`config.mk`:
```
export PLATFORM = asap7
export DESIGN_NAME = node_id_recycler_flat
export DESIGN_NICKNAME = d
export VERILOG_FILES = /design/src/rtl/node_id_recycler_if.sv /design/src/rtl/node_id_recycler.sv /design/src/flat_wrapper.sv
export SDC_FILE = /design/constraint.sdc
export NUM_CORES = 1
export LEC_CHECK = 0
export BUFFER_PORTS_ARGS = -buffer_cell BUFx2_ASAP7_75t_R
export CAP_MARGIN = 20
export CORE_ASPECT_RATIO = 0.75
export CORE_MARGIN = 0.5
export CORE_UTILIZATION = 31
export CORNER = TC
export CTS_CLUSTER_DIAMETER = 15
export DETAILED_ROUTE_END_ITERATION = 16
export GPL_TIMING_DRIVEN = 0
export PLACE_DENSITY = 0.44
export SLEW_MARGIN = 20
export SYNTH_ARGS = -nofsm -noshare
export SYNTH_HDL_FRONTEND = slang
export SYNTH_SLANG_ARGS = --single-unit
```
`constraint.sdc`:
```
# times in ps, capacitances in fF
create_clock -name clk -period 800 [get_ports clk]
set_input_delay 120 -clock clk [delete_from_list [all_inputs] [get_ports clk]]
set_output_delay 120 -clock clk [all_outputs]
set_load 1 [all_outputs]
```
`src/rtl/node_id_recycler_if.sv`:
```
// Freed-ID / allocation handshake bundle for node_id_recycler.
// The slave modport is the recycler; the master modport is the mutation engine.
interface node_id_recycler_if #(
  parameter int unsigned MAX_RECYCLE = 8,
  parameter int unsigned DATA_WIDTH  = 8
);
  logic                           free_valid;
  logic [DATA_WIDTH-1:0]          free_id;
  logic                           free_ready;
  logic                           alloc_req;
  logic                           alloc_valid;
  logic [DATA_WIDTH-1:0]          alloc_id;
  logic                           alloc_recycled;
  logic                           alloc_err;
  logic [$clog2(MAX_RECYCLE):0]   count;
  logic                           empty;
  logic                           full;
  logic                           dup_drop;

  modport master (
    output free_valid, free_id, alloc_req,
    input  free_ready, alloc_valid, alloc_id, alloc_recycled, alloc_err,
           count, empty, full, dup_drop
  );

  modport slave (
    input  free_valid, free_id, alloc_req,
    output free_ready, alloc_valid, alloc_id, alloc_recycled, alloc_err,
           count, empty, full, dup_drop
  );
endinterface

```
`src/rtl/node_id_recycler.sv`:
```
// Recycles freed node IDs oldest-first, falling back to a saturating fresh-ID counter.
// Optional macro RECYCLE_DUP_CHECK_EN drops freed IDs already held in the FIFO.
module node_id_recycler #(
  parameter int unsigned MAX_RECYCLE    = 8,
  parameter int unsigned DATA_WIDTH     = 8,
  parameter int unsigned NUM_INIT_NODES = 8
) (
  input  logic              clk,
  input  logic              rst,
  node_id_recycler_if.slave bus
);
  localparam int unsigned PTR_W = $clog2(MAX_RECYCLE);
  localparam int unsigned CNT_W = PTR_W + 1;
  localparam logic [DATA_WIDTH-1:0] INVALID_ID = '1;

  logic [DATA_WIDTH-1:0] mem [MAX_RECYCLE];
  logic [PTR_W-1:0]      head;
  logic [PTR_W-1:0]      tail;
  logic [CNT_W-1:0]      count_q;
  logic [DATA_WIDTH-1:0] fresh;
  logic [DATA_WIDTH-1:0] alloc_id_q;
  logic                  alloc_valid_q;
  logic                  alloc_recycled_q;
  logic                  alloc_err_q;

  logic empty_w;
  logic full_w;
  logic push_try;
  logic push;
  logic pop;
  logic dup_hit;

  assign empty_w  = (count_q == '0);
  assign full_w   = (count_q == CNT_W'(MAX_RECYCLE));
  assign push_try = bus.free_valid && !full_w && (bus.free_id != INVALID_ID);
  assign push     = push_try && !dup_hit;
  assign pop      = bus.alloc_req && !empty_w;

`ifdef RECYCLE_DUP_CHECK_EN
  logic [PTR_W-1:0] slot_off [MAX_RECYCLE];
  logic             dup_drop_q;

  // A slot is live when its distance from head (mod depth) is below the occupancy.
  always_comb begin
    dup_hit = 1'b0;
    for (int unsigned i = 0; i < MAX_RECYCLE; i++) begin
      slot_off[i] = PTR_W'(i) - head;
      if ((CNT_W'(slot_off[i]) < count_q) && (mem[i] == bus.free_id)) begin
        dup_hit = 1'b1;
      end
    end
  end

  always_ff @(posedge clk or negedge rst) begin
    if (!rst) begin
      dup_drop_q <= 1'b0;
    end else begin
      dup_drop_q <= push_try && dup_hit;
    end
  end

  assign bus.dup_drop = dup_drop_q;
`else
  assign dup_hit      = 1'b0;
  assign bus.dup_drop = 1'b0;
`endif

  always_ff @(posedge clk) begin
    if (push) begin
      mem[tail] <= bus.free_id;
    end
  end

  always_ff @(posedge clk or negedge rst) begin
    if (!rst) begin
      head             <= '0;
      tail             <= '0;
      count_q          <= '0;
      fresh            <= DATA_WIDTH'(NUM_INIT_NODES);
      alloc_id_q       <= '1;
      alloc_valid_q    <= 1'b0;
      alloc_recycled_q <= 1'b0;
      alloc_err_q      <= 1'b0;
    end else begin
      alloc_valid_q    <= bus.alloc_req;
      alloc_recycled_q <= 1'b0;
      alloc_err_q      <= 1'b0;
      if (bus.alloc_req) begin
        if (!empty_w) begin
          alloc_id_q       <= mem[head];
          alloc_recycled_q <= 1'b1;
          head             <= head + 1'b1;
        end else if (fresh != INVALID_ID) begin
          alloc_id_q <= fresh;
          fresh      <= fresh + 1'b1;
        end else begin
          alloc_id_q  <= INVALID_ID;
          alloc_err_q <= 1'b1;
        end
      end
      if (push) begin
        tail <= tail + 1'b1;
      end
      // Push into an empty FIFO is not bypassed to a same-cycle pop (pop comes from fresh).
      case ({push, pop})
        2'b10:   count_q <= count_q + 1'b1;
        2'b01:   count_q <= count_q - 1'b1;
        default: count_q <= count_q;
      endcase
    end
  end

  assign bus.free_ready     = !full_w;
  assign bus.alloc_valid    = alloc_valid_q;
  assign bus.alloc_id       = alloc_id_q;
  assign bus.alloc_recycled = alloc_recycled_q;
  assign bus.alloc_err      = alloc_err_q;
  assign bus.count          = count_q;
  assign bus.empty          = empty_w;
  assign bus.full           = full_w;
endmodule

```
`src/flat_wrapper.sv`:
```
// flat-port wrapper written by rule: the top's interface ports become plain ports
module node_id_recycler_flat 
#(
  parameter int unsigned MAX_RECYCLE    = 8,
  parameter int unsigned DATA_WIDTH     = 8,
  parameter int unsigned NUM_INIT_NODES = 8
)
  (clk, rst, bus_free_valid, bus_free_id, bus_alloc_req, bus_free_ready, bus_alloc_valid, bus_alloc_id, bus_alloc_recycled, bus_alloc_err, bus_count, bus_empty, bus_full, bus_dup_drop);
  node_id_recycler_if #(.MAX_RECYCLE(MAX_RECYCLE), .DATA_WIDTH(DATA_WIDTH)) bus_i ();
  input  logic clk;
  input  logic rst;
  input wire logic [$bits(bus_i.free_valid)-1:0] bus_free_valid;
  input wire logic [$bits(bus_i.free_id)-1:0] bus_free_id;
  input wire logic [$bits(bus_i.alloc_req)-1:0] bus_alloc_req;
  output wire logic [$bits(bus_i.free_ready)-1:0] bus_free_ready;
  output wire logic [$bits(bus_i.alloc_valid)-1:0] bus_alloc_valid;
  output wire logic [$bits(bus_i.alloc_id)-1:0] bus_alloc_id;
  output wire logic [$bits(bus_i.alloc_recycled)-1:0] bus_alloc_recycled;
  output wire logic [$bits(bus_i.alloc_err)-1:0] bus_alloc_err;
  output wire logic [$bits(bus_i.count)-1:0] bus_count;
  output wire logic [$bits(bus_i.empty)-1:0] bus_empty;
  output wire logic [$bits(bus_i.full)-1:0] bus_full;
  output wire logic [$bits(bus_i.dup_drop)-1:0] bus_dup_drop;
  assign bus_i.free_valid = bus_free_valid;
  assign bus_i.free_id = bus_free_id;
  assign bus_i.alloc_req = bus_alloc_req;
  assign bus_free_ready = bus_i.free_ready;
  assign bus_alloc_valid = bus_i.alloc_valid;
  assign bus_alloc_id = bus_i.alloc_id;
  assign bus_alloc_recycled = bus_i.alloc_recycled;
  assign bus_alloc_err = bus_i.alloc_err;
  assign bus_count = bus_i.count;
  assign bus_empty = bus_i.empty;
  assign bus_full = bus_i.full;
  assign bus_dup_drop = bus_i.dup_drop;
  node_id_recycler #(.MAX_RECYCLE(MAX_RECYCLE), .DATA_WIDTH(DATA_WIDTH), .NUM_INIT_NODES(NUM_INIT_NODES)) u_core (.clk(clk), .rst(rst), .bus(bus_i));
endmodule
```
==> results of run 1 <==
## layout make-up
class,count,area (µm²)
Buffer,41,5.06
Clock buffer,15,1.85
Clock inverter,1,0.102
Fill cell,1041,140
Inverter,63,2.77
Multi-Input combinational cell,295,29.8
Sequential cell,93,29.7
Tap cell,94,2.74
Tie cell,30,1.31
Timing Repair Buffer,21,1.53
## cells in the mapped netlist
cell type and n:
OA211x2 32, AND4x1 6, DFFASRHQNx1 29, BUFx2 15
AO221x1 9, DFFHQNx1 64, XNOR2x2 12, BUFx12f 4
AND3x1 10, AOI22x1 1, BUFx6f 17, AND4x2 2
INVx2 1, AO32x1 3, AOI221x1 3, TIELOx1 1
AO21x2 8, AO21x1 27, OR2x2 3, TIEHIx1 1
AND5x1 1, AOI21x1 3, NOR2x1 39, AND2x2 5
OAI21x1 2, OR4x1 5, FAx1 1, BUFx3 5
AND3x2 1, NAND2x1 65, INVx1 62, OR3x1 21
OR5x1 2, OA21x2 34
## final timing paths
path                                                      start                            endpoint  slack, ps  depth (start not counted)
worst max-delay path            u_core.bus.count[0]$_DFFE_PN0P_                      bus_free_ready        434                          4
min in group asynchronous                                   rst         u_core.fresh[4]$_DFFE_PN0P_         74                          1
worst max register to register  u_core.bus.count[0]$_DFFE_PN0P_     u_core.bus.count[2]$_DFFE_PN0P_        438                          9
worst min-delay path                              bus_alloc_req    u_core.bus.alloc_valid$_DFF_PN0_         61                          1
worst min register to register       u_core.mem[3][6]$_DFFE_PP_          u_core.mem[3][6]$_DFFE_PP_         65                          2
max in group asynchronous                                   rst  u_core.bus.alloc_id[5]$_DFFE_PN1P_        655                          1
## state kept, by name (all words and copies together), names as in the netlist
| name | count |
|---|---|
| u_core.bus.alloc_recycled | 1 |
| u_core.bus.alloc_valid | 1 |
| u_core.mem | 64 |
| u_core.fresh | 8 |
| u_core.bus.alloc_err | 1 |
| u_core.tail | 3 |
| u_core.bus.count | 4 |
| u_core.head | 3 |
| u_core.bus.alloc_id | 8 |
## metal layers
metal  global-route usage (%)  share of wire [%]
M5                       1.37                1.4
M2                       19.8                 49
M6                          0                  0
M4                       2.00                5.3
M7                          0                  0
M3                       13.1                 44
## kinds of logic after synthesis
family	after synthesis	synth area share [%]
adders and majority gates	1	0.303
xor gates and xnor gates	12	2.86
other	2	0.130
DFF	93	44.0
and+or+nand+nor	160	21.2
buffers and inverters	104	11.6
AOI/OAI and AO/OA	122	19.9
## metrics by stage
| step | cells | power, W | util [%] |
|---|---|---|---|
| final | 653 | 0.000719 | 34.8 |
| after global routing | 653 | 0.000748 | 34.8 |
| after CTS | 653 | 0.000724 | 34.8 |
| after detailed placement | 637 | 0.000636 | 33.9 |
| after global placement | 637 | 0.000635 | 33.9 |
| after floorplan | 522 | 0.000581 | - |
## cells in the final DEF, fill, tap and decap left out, drive strengths merged
| cell | count |
|---|---|
| AOI22 | 1 |
| INV | 64 |
| OA21 | 34 |
| BUF | 77 |
| AOI221 | 3 |
| AOI21 | 3 |
| OR4 | 5 |
| OAI21 | 2 |
| OR3 | 21 |
| AND2 | 5 |
| XNOR2 | 12 |
| AND4 | 8 |
| OA211 | 32 |
| OR2 | 3 |
| DFFASRHQN | 29 |
| FA | 1 |
| AO32 | 3 |
| AO21 | 35 |
| TIELO | 1 |
| AND3 | 11 |
| AO221 | 9 |
| OR5 | 2 |
| NAND2 | 65 |
| NOR2 | 39 |
| AND5 | 1 |
| DFFHQN | 64 |
| TIEHI | 29 |
## report_power, final
group	total, W	switching, W	internal, W
sequential	0.000293	0.0000485	0.000245
clock	0.0000897	0.0000464	0.0000433
combinational	0.000336	0.000151	0.000184
total	0.000719	0.000246	0.000472
==> impl_metrics.csv, run 1 <==
group,metric,value,unit
outcome,status,"finished, final reports clean",
logic_synthesis,syn_area_per_cell,0.136,µm²
routing,m2_length,714,µm
routing,ant_nets,0,
final_layout,nets,567,
worst_setup_path,slowest_delay,80,ps
timing,rsz0062_at_grt,"no",
clock_network,cts_root_buf,"BUFx4",
floorplanning,start_util,31.3,%
floorplanning,die_w,18.0,µm
floorplanning,die_area,248,µm²
worst_setup_path,crit_fanout,6,
timing,holdWs,61.5,ps
worst_setup_path,path_cells,"AND3x2, AND2x2, INVx1, BUFx2",
logic_synthesis,ys_ff_latch,93,
place,hpwl,1030,µm
worst_setup_path,critPathBufInv,2,
clock_network,cts_resized,0,
worst_setup_path,critPathSlowestCell,"DFFASRHQNx1",
logic_synthesis,synth_top_cell_by_area,"DFFHQNx1",
timing,fin_crit,366,ps
timing,drv_slew,0,
timing,relSlewSlack,54.4,%
timing,worst_pin_slew,146,ps
logic_synthesis,yosys_warnings,1,
clock_network,cts_hold_buffers,0,
routing,drt-pass1-iter-count,3,
clock_network,cts_tree,"done",
clock_network,cts_buffers,9,
logic_synthesis,synth_cells,494,
worst_setup_path,crit_type,"reg2out",
clock_network,clkSinkCount,93,
final_layout,diodes,0,
job,maxCapViolations,0,
clock_network,postCtsSetupRepairBufs,0,
worst_setup_path,path_delay_family,"flip-flops",
timing,final-setup-viol-count,0,
routing,routed_wl,1450,µm
place,io_buffers,21,
final_layout,fin_area,74.9,µm²
final_layout,area_delta_synth_final,11.1,%
routing,vias,4427,
logic_synthesis,netlist_area,67.4,µm²
grt,grt_start_max_net_pins,30,
pwr,p_leak,58.3,nW
routing,detail_route.vias_per_cell,6.78,
routing,drtIter0Drc,103,
floorplanning,fp.coreArea,215,µm²
place,place_area,72.9,µm²
worst_hold_path,hold_path.class,"in2reg",
logic_synthesis,synth_cell_type_count,34,
final_layout,drive_gt1_share,31.5,%
grt,grt_pass1_vias,4086,
pwr,power_per_cell_area,9600,nW/µm²
logic_synthesis,synth.area.top_cells,"DFFHQNx1 (28%), DFFASRHQNx1 (16%), NAND2x1 (8.4%)",
grt,grt_usage,7.37,%
grt,overflow,0,
routing,wl_m4,76,µm
logic_synthesis,yosysTopAreaCellShare,27.7,%
floorplanning,die_h,13.8,µm
timing,fin_ws,434,ps
timing,fmax,2.73,GHz
timing,hold_viol_final,0,
routing,remaining_drc_errors,0,
worst_setup_path,critPathCaptureType,"output port",
place,dp_slack,395,ps
pwr,vdd_drop_max,1.50,mV
worst_setup_path,cp.required,680,ps
floorplanning,rows,47,
timing,skew,5.78,ps
clock_network,cts.path.max_buffers,2,
worst_setup_path,start_kind,"flop",
floorplanning,boundaryPins,31,
timing,final.setup.tns,0,ps
routing,wl_m3,634,µm
worst_setup_path,cp.arrival,246,ps
grt,grt_pass1_wl,2220,µm
clock_network,worstSkewPairLatency,67,ps
place,gp_congestion,0.562,
clock_network,cts.clk_slew.worst_paths,29,ps
timing,timing.final.crit_share,45.8,%
routing,wl_per_cell,2.21,µm
logic_synthesis,ys_seq_area_share,44.0,%
clock_network,cts_max_level,3,
Note: power is estimated with default switching activity, not from simulation.
==> run 2, diff against run 1 <==
--- a/config.mk
+++ b/config.mk
@@ -5,6 +5,7 @@
 export SDC_FILE = /design/constraint.sdc
 export NUM_CORES = 1
 export LEC_CHECK = 0
+export ABC_AREA = 1
 export BUFFER_PORTS_ARGS = -buffer_cell BUFx2_ASAP7_75t_R
 export CAP_MARGIN = 20
 export CORE_ASPECT_RATIO = 0.75
@@ -14,7 +15,7 @@
 export CTS_CLUSTER_DIAMETER = 15
 export DETAILED_ROUTE_END_ITERATION = 16
 export GPL_TIMING_DRIVEN = 0
-export PLACE_DENSITY = 0.44
+export PLACE_DENSITY = 0.46
 export SLEW_MARGIN = 20
 export SYNTH_ARGS = -nofsm -noshare
 export SYNTH_HDL_FRONTEND = slang
==> constraint.sdc (replaced) <==
# times in ps, capacitances in fF
create_clock -name clk -period 301 [get_ports clk]
set_input_delay 45.15 -clock clk [delete_from_list [all_inputs] [get_ports clk]]
set_output_delay 45.15 -clock clk [all_outputs]
set_load 1 [all_outputs]
==> run 2 against run 1 <==
The flow now finishes with violations (setup timing). First-iteration DRC count grew 62%. Clock power grew 150%. Die area grew 9.9%. Critical path depth grew 5. Wire length grew 25%. Count of clock-buffer cells in the layout shrank 2. Critical endpoint is now u_core.mem[6][5]$_DFFE_PP_.
==> impl_metrics.csv, run 2 <==
group,metric,value,unit
outcome,status,"finished with violations",
outcome,violations,"setup timing",
clock_network,cts_buffers,9,
logic_synthesis,synth.area.top_cells,"DFFHQNx1 (25%), DFFASRHQNx1 (15%), NOR2x1 (9.7%)",
logic_synthesis,synth-compound-area-share,21.9,%
timing,fin_crit,304,ps
final_layout,largest_reg_flops,64,
grt,grt_pass1_vias,4662,
pwr,power.switching,0.000911,W
worst_setup_path,critPathCaptureType,"flop",
logic_synthesis,synthTopCellsByCount,"INVx1 (95), NOR2x1 (83), DFFHQNx1 (64)",
worst_setup_path,reg2reg_to,"u_core.mem[6][5]$_DFFE_PP_",
worst_setup_path,cp.required,355,ps
logic_synthesis,yosys.area_share.simple,26.3,%
clock_network,cts_max_level,3,
worst_setup_path,reg2reg_slack,-3,ps
final_layout,diodes,0,
worst_hold_path,hold_depth,3,
logic_synthesis,netlist_area,74.5,µm²
routing,drt-pass1-iter-count,4,
logic_synthesis,synth_comb_area_leader,"simple AND/OR/NAND/NOR gates",
clock_network,cts_root_buf,"BUFx4",
worst_setup_path,ff2ff_path_depth,9,
worst_setup_path,cp.arrival,358,ps
worst_setup_path,crit_end,"u_core.mem[6][5]$_DFFE_PP_",
final_layout,final_cell_mix,"INVx1 (94), NOR2x1 (83), DFFHQNx1 (64)",
floorplanning,start_util,31.6,%
timing,relSlewSlack,51.2,%
grt,grt_pass1_wl,2740,µm
final_layout,utilization,35.7,%
floorplanning,die_w,18.9,µm
routing,vias,5122,
routing,drtIter0Drc,167,
logic_synthesis,synth_top_cell_by_area,"DFFHQNx1",
pwr,power.share.combinational,53.2,%
job,maxCapViolations,0,
pwr,seqPwrFrac,36.4,%
clock_network,cts.path.max_buffers,2,
worst_setup_path,path_delay_family,"simple AND/OR/NAND/NOR gates",
worst_setup_path,critPathSlowestCell,"DFFASRHQNx1",
final_layout,regArea,29.7,µm²
final_layout,area_delta_synth_final,13.0,%
timing,timing.final.crit_share,101,%
clock_network,cts.clk_slew.worst_paths,29,ps
clock_network,cts_tree,"done",
place,gp_congestion,0.573,
logic_synthesis,yosys_warnings,1,
logic_synthesis,ys_seq_area_share,39.8,%
routing,ant_nets,0,
routing,remaining_drc_errors,0,
pwr,p_leak,59.0,nW
worst_setup_path,r2r_start,"u_core.bus.count[1]$_DFFE_PN0P_",
floorplanning,die_h,14.4,µm
worst_setup_path,start_kind,"flop",
pwr,vdd_drop_max,4.49,mV
routing,routed_wl,1810,µm
clock_network,clkSinkCount,93,
logic_synthesis,synth_cell_type_count,30,
grt,overflow,0,
floorplanning,rows,49,
grt,grt_usage,8.37,%
worst_setup_path,crit_fanout,10,
floorplanning,boundaryPins,31,
pwr,swShare,42.8,%
timing,worst_pin_slew,156,ps
final_layout,final_common_cell,"INVx1",
final_layout,top_register,"u_core.mem",
routing,wl_per_cell,2.32,µm
logic_synthesis,synth_cells,595,
timing,final-setup-viol-count,12,
logic_synthesis,synth_adder_area_share,0.274,%
logic_synthesis,ys_ff_latch,93,
routing,detail_route.vias_per_cell,6.55,
timing,fmax,3.28,GHz
clock_network,worstSkewPairLatency,67,ps
grt,grt_start_max_net_pins,30,
pwr,p_total,0.00213,W
worst_setup_path,slowest_delay,75,ps
place,dp_slack,-59.0,ps
place,hpwl,1380,µm
worst_setup_path,crit_start,"u_core.bus.count[1]$_DFFE_PN0P_",
timing,fin_ws,-3.42,ps
worst_setup_path,cp_common_cell,"BUFx3",
worst_hold_path,hold_path.class,"in2reg",
worst_setup_path,crit_type,"reg2reg",
final_layout,multi_input_area,38.0,µm²
worst_setup_path,crit_cells,9,
floorplanning,die_area,273,µm²
logic_synthesis,yosysTopAreaCellShare,25.0,%
timing,drv_slew,0,
pwr,cell_internal_pwr,0.00122,W
worst_setup_path,path_cells,"NAND2x2, INVx2, AOI21x1, BUFx3, BUFx3, NAND3x1, BUFx6f, OR3x1, NAND2x1",
pwr,power_frac_clock,10.4,%
pwr,power_per_cell_area,25300,nW/µm²
final_layout,drive_gt1_share,19.2,%
logic_synthesis,synth_most_common_cell,"INVx1",
final_layout,nets,692,
logic_synthesis,synth_ff_type,"DFFHQNx1",
floorplanning,fp.coreArea,236,µm²
logic_synthesis,syn_area_per_cell,0.125,µm²
logic_synthesis,async_reset_ff_share,31.2,%
timing,skew,5.24,ps
worst_setup_path,critPathBufInv,4,
place,io_buffers,21,
timing,rsz0062_at_grt,"yes",
logic_synthesis,synth-xor-area-share,2.58,%
final_layout,fill_cells,1161,
timing,hold_viol_final,0,
-- run 2: per-stage QoR --
step | hold WS, ps | std cells | instance area, µm² | TNS (ps)
floorplan | 18.5 | 623 | 75.8 | -54.5
global placement | 58.7 | 742 | 80.2 | -1016
detailed placement | 59.9 | 742 | 80.2 | -1051
CTS | 0.329 | 772 | 83.1 | -2.86
global route | 0.996 | 782 | 84.3 | -342
finish | 3.92 | 782 | 84.3 | -8.53
-- run 2: cell type report --
cell class | instances | share of cell area [%]
plain buffers | 29 | 3.22
clock buffers | 13 | 1.80
clock inverters | 3 | 0.260
inverters | 98 | 5.21
multi-input cells | 373 | 45.1
flip-flops and latches | 93 | 35.2
well taps | 98 | 3.39
tie cells | 30 | 1.56
repair buffers | 45 | 4.24
-- run 2: cells by family (layout without fill, tap and decap cells) --
kind of cell / count (synthesis) / in the layout
buffers and inverters: 127 / 188
XOR/XNOR: 12 / 12
AND/OR/NAND/NOR: 211 / 211
other: 2 / 30
AO/OA/AOI/OAI: 149 / 149
flip-flops: 93 / 93
adder cells (fa/ha/maj): 1 / 1
-- run 2: worst min path at each step --
stage                                startpoint                            endpoint  slack (ps)
finish                           bus_free_id[6]          u_core.mem[3][6]$_DFFE_PP_           4
global route                     bus_free_id[4]          u_core.mem[3][4]$_DFFE_PP_           1
CTS                              bus_free_id[3]          u_core.mem[1][3]$_DFFE_PP_         0.3
detailed placement  u_core.fresh[5]$_DFFE_PN0P_         u_core.fresh[5]$_DFFE_PN0P_          60
global placement    u_core.fresh[5]$_DFFE_PN0P_         u_core.fresh[5]$_DFFE_PN0P_          59
floorplan                                   rst  u_core.bus.alloc_id[0]$_DFFE_PN1P_          18
-- run 2: worst register-to-register path, delay by kind of cell, from the launching register on --
kind	cells	stage delay, ps
flops	1	75
compound gates	1	19
buf+inv	4	98
simple gates	4	101
-- run 2: power by group through the flow --
stage / clock network, W / registers [W] / logic [W]
floorplan: 0 / 0.000773 / 0.000914
global placement: 0 / 0.000797 / 0.00107
detailed placement: 0 / 0.000798 / 0.00108
CTS: 0.000226 / 0.000775 / 0.00112
global route: 0.000236 / 0.000786 / 0.00120
finish: 0.000222 / 0.000775 / 0.00113
-- run 2: timing repair --
| action | in CTS | in global routing |
|---|---|---|
| hold buffers | 1 | 5 |
| endpoints found under the hold margin | 1 | 9 |
| gates resized for setup | 3 | 9 |
| setup buffers | 13 | 5 |
| pin swaps | 5 | 8 |
| endpoints found under the setup margin | 56 | 69 |
-- run 2: routing by layer --
metal,wire [µm],track usage (%),vias up
M1,-,-,2016
M2,951,24.1,2880
M3,748,14.0,197
M4,91,1.92,29
M5,22,1.15,0
M6,0,0,0
M7,0,0,-
==> run 3, diff against run 2 <==
--- a/config.mk
+++ b/config.mk
@@ -10,12 +10,12 @@
 export CAP_MARGIN = 20
 export CORE_ASPECT_RATIO = 0.75
 export CORE_MARGIN = 0.5
-export CORE_UTILIZATION = 31
+export CORE_UTILIZATION = 52
 export CORNER = TC
 export CTS_CLUSTER_DIAMETER = 15
 export DETAILED_ROUTE_END_ITERATION = 16
 export GPL_TIMING_DRIVEN = 0
-export PLACE_DENSITY = 0.46
+export PLACE_DENSITY = 0.7
 export SLEW_MARGIN = 20
 export SYNTH_ARGS = -nofsm -noshare
 export SYNTH_HDL_FRONTEND = slang
==> run 3 against run 2 <==
The run still ends with setup timing unresolved. Count of clock-buffer cells in the layout grew 1. Critical path depth grew 2. Hold slack lost 3.1 ps. Sequential share of layout area grew 0.10 points. Register-to-register slack lost 5 ps. Sequential cell count is the same. Sequential power shrank 0.5%. Maximum frequency shrank 1.8%. Wire length shrank 13%. Combinational power is essentially flat. Critical path type unchanged.
==> impl_metrics.csv, run 3 (synthesized netlist as in run 2, its figures left out) <==
group,metric,value,unit
outcome,status,"finished with violations",
outcome,violations,"setup timing",
grt,grt_usage,11.7,%
worst_setup_path,ff2ff_path_depth,11,
worst_setup_path,reg2reg_to,"u_core.bus.count[2]$_DFFE_PN0P_",
worst_hold_path,hold_path.class,"in2async",
worst_setup_path,reg2reg_slack,-9,ps
worst_setup_path,cp_common_cell,"OAI21x1",
worst_setup_path,cp.required,352,ps
routing,detail_route.vias_per_cell,6.92,
worst_setup_path,cp.arrival,361,ps
worst_setup_path,start_kind,"flop",
final_layout,drive_gt1_share,19.7,%
final_layout,stdcell_count,763,
worst_setup_path,crit_type,"reg2reg",
final_layout,regArea,29.7,µm²
routing,ant_nets,0,
final_layout,fill_cells,734,
clock_network,cts.path.max_buffers,2,
final_layout,final_cell_mix,"INVx1 (93), NOR2x1 (84), DFFHQNx1 (64)",
timing,fmax,3.23,GHz
worst_setup_path,crit_fanout,3,
clock_network,cts_buffers,9,
timing,hold_viol_final,0,
grt,overflow,0,
timing,fin_ws,-8.91,ps
clock_network,cts.clk_slew.worst_paths,28,ps
floorplanning,die_area,169,µm²
routing,wl_per_cell,2.06,µm
timing,fin_crit,310,ps
timing,rsz0062_at_grt,"yes",
final_layout,utilization,59.5,%
routing,routed_wl,1570,µm
routing,vias,5282,
clock_network,cts_root_buf,"BUFx4",
floorplanning,die_w,14.8,µm
final_layout,top_register,"u_core.mem",
job,maxCapViolations,0,
place,hpwl,1200,µm
timing,final-setup-viol-count,1,
timing,timing.final.crit_share,103,%
clock_network,cts_tree,"done",
pwr,p_leak,59.9,nW
floorplanning,start_util,52.8,%
timing,relSlewSlack,54.7,%
clock_network,cts_max_level,3,
worst_setup_path,crit_start,"u_core.bus.count[2]$_DFFE_PN0P_",
floorplanning,fp.coreArea,141,µm²
worst_setup_path,critPathCaptureType,"flop",
floorplanning,boundaryPins,31,
pwr,vdd_drop_max,6.15,mV
final_layout,diodes,0,
final_layout,multi_input_area,38.2,µm²
timing,skew,4.76,ps
pwr,p_total,0.00210,W
grt,grt_pass1_wl,2400,µm
final_layout,nets,695,
worst_setup_path,slowest_delay,80,ps
timing,worst_pin_slew,145,ps
clock_network,clkSinkCount,93,
worst_setup_path,path_cells,"BUFx3, NAND2x2, OAI21x1, INVx2, OAI21x1, INVx1, FAx1, XNOR2x2, AND3x1, NOR2x1, NAND2x1",
floorplanning,rows,38,
final_layout,final_common_cell,"INVx1",
timing,drv_slew,0,
routing,remaining_drc_errors,0,
place,dp_cells,720,
routing,drtIter0Drc,119,
routing,drt-pass1-iter-count,4,
grt,grt_start_max_net_pins,30,
place,gp_congestion,0.557,
floorplanning,die_h,11.4,µm
place,io_buffers,21,
clock_network,worstSkewPairLatency,66,ps
worst_setup_path,critPathSlowestCell,"DFFASRHQNx1",
worst_setup_path,r2r_start,"u_core.bus.count[2]$_DFFE_PN0P_",
final_layout,area_delta_synth_final,12.7,%
grt,grt_pass1_vias,4689,
pwr,power_per_cell_area,25000,nW/µm²
final_layout,largest_reg_flops,64,
run 3: metrics by stage:
stage / worst slack (ps) / hold WS (ps) / TNS [ps] / area [µm²]
finish: -8.91 / 0.802 / -8.91 / 84.0
global route: -17.2 / 0.362 / -20.2 / 84.0
CTS: -7.08 / 1.15 / -7.08 / 82.8
detailed placement: -57.5 / 59.4 / -746 / 79.5
global placement: -53.4 / 58.6 / -653 / 79.5
floorplan: -37.9 / 18.5 / -54.5 / 75.8
run 3: what timing repair did:
action                                 in CTS  in global routing
cloned                                      1                  0
resized for setup                           2                 10
setup buffers                              15                  9
pin swaps                                  10                  9
hold buffers                                1                  1
endpoints found under the hold margin       1                  1
setup endpoints to repair                  54                 69
run 3: how the worst max path moves through the flow:
stage | to | depth (start not counted) | slack [ps]
final | u_core.bus.count[2]$_DFFE_PN0P_ | 11 | -9
after floorplan | u_core.bus.count[2]$_DFFE_PN0P_ | 11 | -38
after global placement | u_core.bus.count[2]$_DFFE_PN0P_ | 11 | -53
after detailed placement | u_core.bus.count[2]$_DFFE_PN0P_ | 11 | -58
after global routing | u_core.bus.count[2]$_DFFE_PN0P_ | 11 | -17
after CTS | u_core.bus.count[2]$_DFFE_PN0P_ | 11 | -7
run 3: worst max-delay path, delay by kind of cell (launching register included):
family | cells | cell delay [ps]
flops | 1 | 80
simple gates | 4 | 64
buf+inv | 3 | 61
fa+ha+maj | 1 | 21
compound gates | 2 | 32
xor+xnor | 1 | 36
run 3: cell type report:
type                       instances  area share, %
buffer                            29           2.97
clock buffer                      14           1.63
clock inverter                     2          0.174
inverter                          98           5.24
multi-input combinational        374           45.4
sequential                        93           35.3
tap                               76           2.64
tie                               30           1.56
timing repair buffer              47           5.05
run 3: power by group:
part | switching, W | total [W] | internal (W) | leakage [nW]
registers | 0.000109 | 0.000771 | 0.000662 | 19.7
logic | 0.000663 | 0.00113 | 0.000470 | 38.5
clock network | 0.000120 | 0.000199 | 0.0000785 | 1.71
run 3: per-layer routing:
layer / GRT usage (%) / wire length (µm) / vias to the layer above
M1: - / - / 2023
M2: 30.3 / 654 / 2916
M3: 22.1 / 730 / 311
M4: 2.81 / 165 / 32
M5: 1.71 / 23 / 0
M6: 0 / 0 / 0
M7: 0 / 0 / -
